### config.mk
export PLATFORM = ihp-sg13g2
export DESIGN_NAME = ifetch_unit
export DESIGN_NICKNAME = d
export VERILOG_FILES = /design/src/rtl/ifetch_unit.sv
export SDC_FILE = /design/constraint.sdc
export NUM_CORES = 1
export LEC_CHECK = 0
export ABC_AREA = 1
export BUFFER_PORTS_ARGS = -buffer_cell sg13g2_buf_4
export CORE_UTILIZATION = 40
export CTS_CLUSTER_SIZE = 7
export DETAILED_ROUTE_END_ITERATION = 8
export PLACE_DENSITY = 0.62
export SETUP_SLACK_MARGIN = 0.05
export SLEW_MARGIN = 0
export SYNTH_ARGS = -nofsm -noshare
export SYNTH_HDL_FRONTEND = slang
export SYNTH_SLANG_ARGS = --single-unit
### constraint.sdc
create_clock -name CLK -period 2.95 [get_ports CLK]
set_input_delay 0.1475 -clock CLK [delete_from_list [all_inputs] [get_ports CLK]]
set_output_delay 0.1475 -clock CLK [all_outputs]
set_load 0.005 [all_outputs]
### src/rtl/ifetch_unit.sv
// Instruction fetch stage: imem read handshake into a registered IF/ID stage, 1 cycle ihit->id_valid, one-entry skid.
// Back-pressures the PC through pc_hold; define IFETCH_PERF_EN to build the perf_fetches/perf_stalls counters.
module ifetch_unit (
  input  logic        CLK,
  input  logic        nRST,
  input  logic [31:0] imemaddr,
  input  logic [31:0] returnaddr,
  output logic        pc_hold,
  output logic        iREN,
  output logic [31:0] iaddr,
  input  logic        ihit,
  input  logic [31:0] iload,
  input  logic        id_stall,
  input  logic        flush,
  output logic        id_valid,
  output logic [31:0] id_instr,
  output logic [31:0] id_pc4,
  output logic [31:0] perf_fetches,
  output logic [31:0] perf_stalls
);

  typedef logic [31:0] word_t;

  typedef struct packed {
    word_t instr;
    word_t pc4;
  } ifid_t;

  localparam logic [1:0] IDLE  = 2'd0;
  localparam logic [1:0] FETCH = 2'd1;
  localparam logic [1:0] HOLD  = 2'd2;
  localparam logic [1:0] DRAIN = 2'd3;

  logic [1:0] state_q, state_d;
  ifid_t      id_q, id_d;
  ifid_t      skid_q, skid_d;
  logic       id_valid_q, id_valid_d;
  word_t      drain_addr_q, drain_addr_d;
  logic       accept;

  assign accept = !id_valid_q || !id_stall;

  always_comb begin
    state_d      = state_q;
    id_d         = id_q;
    id_valid_d   = id_valid_q;
    skid_d       = skid_q;
    drain_addr_d = drain_addr_q;
    iREN         = 1'b0;
    iaddr        = imemaddr;
    pc_hold      = 1'b1;

    case (state_q)
      IDLE: state_d = FETCH;

      FETCH: begin
        iREN = 1'b1;
        if (flush) begin
          // PC must load the redirect target even if the old request is still outstanding
          pc_hold    = 1'b0;
          id_valid_d = 1'b0;
          if (!ihit) begin
            drain_addr_d = imemaddr;
            state_d      = DRAIN;
          end
        end else if (ihit) begin
          pc_hold = 1'b0;
          if (accept) begin
            id_d       = '{instr: iload, pc4: returnaddr};
            id_valid_d = 1'b1;
          end else begin
            skid_d  = '{instr: iload, pc4: returnaddr};
            state_d = HOLD;
          end
        end else if (id_valid_q && !id_stall) begin
          id_valid_d = 1'b0;
        end
      end

      HOLD: begin
        if (flush) begin
          skid_d     = '0;
          pc_hold    = 1'b0;
          id_valid_d = 1'b0;
          state_d    = FETCH;
        end else if (accept) begin
          id_d       = skid_q;
          id_valid_d = 1'b1;
          state_d    = FETCH;
        end
      end

      DRAIN: begin
        // The killed request still has to complete before a new address may be issued
        iREN  = 1'b1;
        iaddr = drain_addr_q;
        if (flush || (id_valid_q && !id_stall)) id_valid_d = 1'b0;
        if (ihit) state_d = FETCH;
      end

      default: state_d = IDLE;
    endcase
  end

  always_ff @(posedge CLK or negedge nRST) begin
    if (!nRST) begin
      state_q      <= IDLE;
      id_q         <= '0;
      skid_q       <= '0;
      id_valid_q   <= 1'b0;
      drain_addr_q <= '0;
    end else begin
      state_q      <= state_d;
      id_q         <= id_d;
      skid_q       <= skid_d;
      id_valid_q   <= id_valid_d;
      drain_addr_q <= drain_addr_d;
    end
  end

  assign id_valid = id_valid_q;
  assign id_instr = id_q.instr;
  assign id_pc4   = id_q.pc4;

`ifdef IFETCH_PERF_EN
  word_t perf_fetches_q, perf_stalls_q;
  logic  id_load;

  assign id_load = !flush && accept && ((state_q == FETCH && ihit) || state_q == HOLD);

  always_ff @(posedge CLK or negedge nRST) begin
    if (!nRST) begin
      perf_fetches_q <= '0;
      perf_stalls_q  <= '0;
    end else begin
      if (id_load) perf_fetches_q <= perf_fetches_q + 32'd1;
      if (pc_hold && state_q != IDLE) perf_stalls_q <= perf_stalls_q + 32'd1;
    end
  end

  assign perf_fetches = perf_fetches_q;
  assign perf_stalls  = perf_stalls_q;
`else
  assign perf_fetches = '0;
  assign perf_stalls  = '0;
`endif

endmodule
==> results of run 1 <==
placed cells by master, fill, tap and decap left out:
cell,count
a21o_1,1
a21oi_1,99
a21oi_2,1
buf_1,114
buf_16,16
buf_2,2
buf_4,199
buf_8,33
dfrbpq_1,163
dlygate4sd3_1,35
inv_1,39
inv_2,1
inv_4,1
nand2_1,170
nand2_2,75
nand3_1,69
nor2_1,34
nor2_2,3
nor2b_1,64
o21ai_1,98
tielo,64
worst max path at each step:
stage,startpoint,endpoint,depth (start not counted),slack (ns)
final,state_q[1]$_DFFE_PN0P_,iaddr[10],9,1.05
after global routing,state_q[1]$_DFFE_PN0P_,iaddr[6],9,0.82
after CTS,state_q[1]$_DFFE_PN0P_,iaddr[10],9,1.01
after detailed placement,state_q[0]$_DFFE_PN0P_,skid_q[34]$_DFFE_PN0P_,10,1.18
after global placement,state_q[0]$_DFFE_PN0P_,skid_q[50]$_DFFE_PN0P_,10,1.27
after floorplan,state_q[0]$_DFFE_PN0P_,id_instr[0]$_DFFE_PN0P_,7,1.96
layout make-up:
class	instances	area share, %
multi-input cells	614	26.97
repair buffers	350	21.70
tie cells	64	2.341
flip-flops and latches	163	40.25
inverters	38	1.079
clock buffers	49	7.581
clock inverters	3	0.08230
worst max-delay path: cells and delay by family (launching register included):
kind	cells	cell delay [ns]
buf+inv	6	0.92
flops	1	0.23
compound gates	1	0.08
simple gates	2	0.17
flip-flops by register name, indices dropped and copies added (netlist names):
name	cells
drain_addr_q	32
id_instr	32
id_pc4	32
id_valid	1
skid_q	64
state_q	2
metrics by stage:
step / cell area, um^2 / utilization, % / cells
final: 19840 / 52.55 / 1281
after detailed placement: 17750 / 47.01 / 1194
after CTS: 19840 / 52.55 / 1281
after global routing: 19840 / 52.55 / 1281
after global placement: 17750 / 47.01 / 1194
after floorplan: 15910 / - / 1007
per-layer routing:
metal	track usage, %	up-vias	routed length (um)
Metal4	0	0	487
Metal2	20.96	3125	18060
Metal5	0	-	0
Metal3	12.92	70	14570
Metal1	-	3741	-
cells by family (layout without fill, tap and decap cells):
group | Yosys count | in the layout | synth area share [%]
AND/OR/NAND/NOR | 415 | 415 | 22.89
other | 1 | 64 | 0.04697
flip-flops | 163 | 163 | 51.68
buffers and inverters | 166 | 440 | 13.64
AO/OA/AOI/OAI | 199 | 199 | 11.74
Yosys cell counts:
| cell | number | share of area [%] |
|---|---|---|
| a21o_1 | 1 | 0.082 |
| a21oi_1 | 99 | 5.8 |
| a21oi_2 | 1 | 0.094 |
| buf_1 | 70 | 3.3 |
| buf_16 | 15 | 4.4 |
| buf_2 | 20 | 1.2 |
| buf_4 | 2 | 0.19 |
| buf_8 | 21 | 3.2 |
| dfrbpq_1 | 163 | 52 |
| inv_1 | 36 | 1.3 |
| inv_2 | 1 | 0.047 |
| inv_4 | 1 | 0.070 |
| nand2_1 | 170 | 8.0 |
| nand2_2 | 75 | 5.3 |
| nand3_1 | 69 | 4.1 |
| nor2_1 | 34 | 1.6 |
| nor2_2 | 3 | 0.21 |
| nor2b_1 | 64 | 3.8 |
| o21ai_1 | 98 | 5.8 |
| tielo | 1 | 0.047 |
where the power goes:
| part | internal, mW | switching (mW) | total, mW |
|---|---|---|---|
| registers | 4.38 | 0.374 | 4.75 |
| clock network | 1.61 | 0.737 | 2.35 |
| logic | 1.26 | 1.42 | 2.69 |
| total | 7.25 | 2.53 | 9.79 |
what timing repair did:
item,4_1_cts,5_1_grt
hold buffers,35,0
gates resized for setup,0,0
endpoints found under the hold margin,36,0
==> reports/qor.csv, run 1 <==
stage,metric,value,unit
power_and_ir_drop,Pleak,1269,nW
sta,final setup margin,1.047,ns
global_routing,first-pass GRT wire length,51590,um
route,DR iter-0 viols,358,
clock_network,Max clock buf depth,3,
sta,count of final hold-check violations,0,
clock_network,setup bufs post-CTS,0,
finish,Multi-input gate area,5351,um^2
yosys,Syn Area/Cell,16.37,um^2
critical_path,worst path cell trace,nand2_1 -> buf_1 -> buf_1 -> buf_1 -> buf_1 -> buf_1 -> nor2_1 -> a21oi_1 -> buf_4,
sta,period utilization,64.49,%
power_and_ir_drop,Power Dens Cells,493.4,nW/um^2
sta,Worst Hold Slack,0.02927,ns
global_routing,gr usage total,8.260,%
sta,fin. max-slew vios,0,
clock_network,root buffer cell,buf_8,
power_and_ir_drop,overall power,9.789,mW
floorplanning,Rows,51,
critical_path,CP max-delay cell,dfrbpq_1,
global_routing,vias in the first global route,7481,
critical_path,"setup slack, reg-to-reg",1.17,ns
critical_path,Arrival @ worst endpoint,1.76,ns
critical_path,Worst EP required,2.80,ns
critical_path,Reg-to-Reg End,skid_q[34]$_DFFE_PN0P_,
critical_path,CP dominant cell by count,buf_1,
clock_network,Clock Latency Late Sink,0.37,ns
finish,share of cells above drive strength 1,25.84,%
finish,diode count,0,
critical_path,crit path max fanout,8,
sta,final setup TNS,0,ns
run_status,violations in the final reports,fanout limit,
critical_path,Crit Path Class,flip-flop to output pin,
global_routing,total gr overflow,0,
placement,number of I/O port buffers,199,
finish,NumNets Final,1381,
power_and_ir_drop,VDD IR-drop max,0.007862,V
sta,slew margin rel.,88.57,%
floorplanning,I/O pins,264,
sta,max-fanout violation count,1,
finish,register area,7985,um^2
yosys,Cell variety after synth,20,
clock_network,CTS H-tree depth,5,
route,drt drc,0,
critical_path,CP startpoint kind,flip-flop,
floorplanning,initial core utilization,40.93,%
sta,Least-Margin Pin Slew,0.2867,ns
clock_network,Clock Sink Count,163,
route,router iterations before antenna repair,4,
critical_path,Worst path max stage delay,0.23,ns
floorplanning,Die X,231.5,um
yosys,sequential share of the synthesized area,51.68,%
hold_path,hold crit path type,input pin to flip-flop,
floorplanning,total die area,53610,um^2
sta,clk_skew,0.008506,ns
placement,post-DP HPWL,25780,um
clock_network,clock-pin slew on the worst setup and hold paths,0.03,ns
yosys,mapped cell area,15450,um^2
hold_path,Hold Path Cell Cnt,4,
yosys,synthesized flop and latch total,163,
critical_path,Register-to-Register Path Depth,10,
critical_path,crit path capture type,output pin,
critical_path,reg2reg start,state_q[0]$_DFFE_PN0P_,
route,vias per inst,5.415,
run_status,status,finished with violations,
route,detailed-route via count,6936,
clock_network,CTS tree,done,
clock_network,CTS buffer count,49,
flow_run,number of max-cap violations,0,
route,WL final,33110,um
placement,pre-CTS setup slack,1.178,ns
finish,# fillers,2149,
placement,final RePlAce weighted congestion,0.5555,
floorplanning,Die Ht,231.5,um
route,antenna-violating nets left,0,
yosys,Ys Warns,1,
global_routing,largest net degree at the start of global routing,17,
sta,Period minus WS final,1.903,ns
sta,final setup vio count,0,
sta,RSZ-0062 raised after global routing,no,
hold_path,Min-Delay Endpoint,skid_q[38]$_DFFE_PN0P_,
hold_path,Hold Startpoint,iload[6],
finish,Area Growth Syn to Fin,28.41,%
floorplanning,num tapcells,0,
route,routed length per instance,25.85,um
yosys,cells after synthesis,944,
global_routing,initial antenna violation count,0,
floorplanning,core box area,37750,um^2
sta,fmax,0.5256,GHz
(Power assumes the default switching activity.)
==> inputs of run 2 (changes only) <==
clock period = 1.85 ns   (was 2.95 ns; I/O delays follow)
==> reports/qor.csv, run 2 (synthesized netlist as in run 1, its figures left out) <==
stage,metric,value,unit
finish,"commonest cells after routing, fill and taps aside","buf_4 (203), nand2_1 (170), dfrbpq_1 (163), buf_1 (112)",
finish,NumNets Final,1456,
finish,Area Growth Syn to Fin,36.07,%
clock_network,Clock Sink Count,163,
critical_path,Arrival @ worst endpoint,1.40,ns
finish,Multi-input gate area,5351,um^2
clock_network,CTS buffer count,49,
hold_path,hold crit path type,input pin to flip-flop,
route,routed length per instance,24.77,um
clock_network,clock-pin slew on the worst setup and hold paths,0.03,ns
critical_path,Register-to-Register Path Depth,9,
finish,max FFs per register,64,
global_routing,gr usage total,8.273,%
placement,pre-CTS setup slack,0.3815,ns
power_and_ir_drop,VDD IR-drop max,0.02140,V
finish,Final Non-Filler Cells,1356,
critical_path,"setup slack, reg-to-reg",0.37,ns
sta,final setup TNS,0,ns
route,vias per inst,5.258,
sta,final setup vio count,0,
clock_network,Clock Latency Late Sink,0.37,ns
route,WL final,33590,um
route,Metal2 Routed Length,18020,um
finish,Largest Register,skid_q,
sta,Least-Margin Pin Slew,0.3404,ns
flow_run,number of max-cap violations,0,
power_and_ir_drop,Power Dens Cells,749.3,nW/um^2
run_status,violations in the final reports,fanout limit,
critical_path,Worst EP required,1.76,ns
sta,final setup margin,0.3607,ns
route,router iterations before antenna repair,4,
power_and_ir_drop,Pleak,1229,nW
global_routing,first-pass GRT wire length,52060,um
route,Metal4 Routed Length,657,um
global_routing,total gr overflow,0,
run_status,status,finished with violations,
critical_path,crit path capture type,output pin,
sta,count of final hold-check violations,0,
clock_network,Max clock buf depth,3,
critical_path,CP startpoint,state_q[1]$_DFFE_PN0P_,
placement,area of placed instances,17890,um^2
sta,clk_skew,0.005887,ns
placement,Placed Instances,1205,
finish,share of cells above drive strength 1,25.37,%
hold_path,Hold Startpoint,returnaddr[26],
placement,final RePlAce weighted congestion,0.5584,
critical_path,Crit Path Class,flip-flop to output pin,
sta,Worst Hold Slack,0.01342,ns
floorplanning,initial core utilization,40.93,%
global_routing,initial antenna violation count,0,
route,detailed-route via count,7130,
critical_path,CP startpoint kind,flip-flop,
sta,period utilization,80.51,%
floorplanning,Rows,51,
clock_network,CTS tree,done,
floorplanning,core box area,37750,um^2
global_routing,vias in the first global route,7743,
sta,Period minus WS final,1.489,ns
critical_path,Reg-to-Reg End,skid_q[2]$_DFFE_PN0P_,
route,DR iter-0 viols,266,
sta,fmax,0.6714,GHz
clock_network,root buffer cell,buf_8,
sta,slew margin rel.,86.42,%
global_routing,largest net degree at the start of global routing,17,
route,Metal3 WL,14910,um
floorplanning,total die area,53610,um^2
clock_network,CTS H-tree depth,5,
floorplanning,Die X,231.5,um
finish,diode count,0,
clock_network,hold_buf cts,99,
route,drt drc,0,
route,antenna-violating nets left,0,
finish,"most common cell after layout, fill and taps aside",buf_4,
placement,post-DP HPWL,25600,um
sta,fin. max-slew vios,0,
critical_path,reg2reg start,state_q[1]$_DFFE_PN0P_,
sta,RSZ-0062 raised after global routing,no,
placement,number of I/O port buffers,199,
finish,register area,7985,um^2
clock_network,post_cts resized,0,
clock_network,setup bufs post-CTS,0,
hold_path,Hold Path Cell Cnt,4,
finish,post-route cell area,21030,um^2
hold_path,Min-Delay Endpoint,id_pc4[26]$_DFFE_PN0P_,
floorplanning,num tapcells,0,
critical_path,crit path max fanout,8,
floorplanning,Die Ht,231.5,um
finish,# fillers,2021,
floorplanning,I/O pins,264,
sta,max-fanout violation count,1,
==> run 2: worst max-delay path by stage <==
stage	end	slack, ns	cells after the start
detailed placement	skid_q[5]$_DFFE_PN0P_	0.38	9
global placement	skid_q[2]$_DFFE_PN0P_	0.46	9
CTS	iaddr[16]	0.31	5
finish	iaddr[6]	0.36	5
global route	iaddr[21]	0.17	6
floorplan	id_instr[0]$_DFFE_PN0P_	0.86	7
==> run 2: metal layers <==
metal   track usage, %  up-vias  share of wire, %
Metal4          0.1618        2               2.0
Metal3           13.24       76                44
Metal5               0        -            0.0030
Metal2           20.45     3158                54
Metal1               -     3894                 -
==> run 2: metrics by stage <==
stage / power [mW] / util, %
4_1_cts: 15.88 / 55.69
3_5_place_dp: 11.93 / 47.38
3_3_place_gp: 11.88 / 47.38
6_report: 15.76 / 55.69
5_1_grt: 16.64 / 55.69
2_1_floorplan: 10.59 / -
==> run 2: area by class of cell <==
class / count / share of cell area (%)
tie: 64 / 2.209
clock buffer: 49 / 7.154
multi-input combinational: 614 / 25.45
sequential: 163 / 37.98
inverter: 38 / 1.018
clock inverter: 3 / 0.07767
timing repair buffer: 425 / 26.11
==> run 2: report_power, final <==
group,internal [mW],switching (mW)
Combinational,2.16,2.27
Sequential,6.99,0.600
Clock,2.57,1.18
==> run 2: critical path: stages (launching register included) <==
cell      delay (ns)
dfrbpq_1        0.25
nand2_1         0.21
buf_1           0.17
buf_1           0.15
a21oi_1         0.13
buf_4           0.12
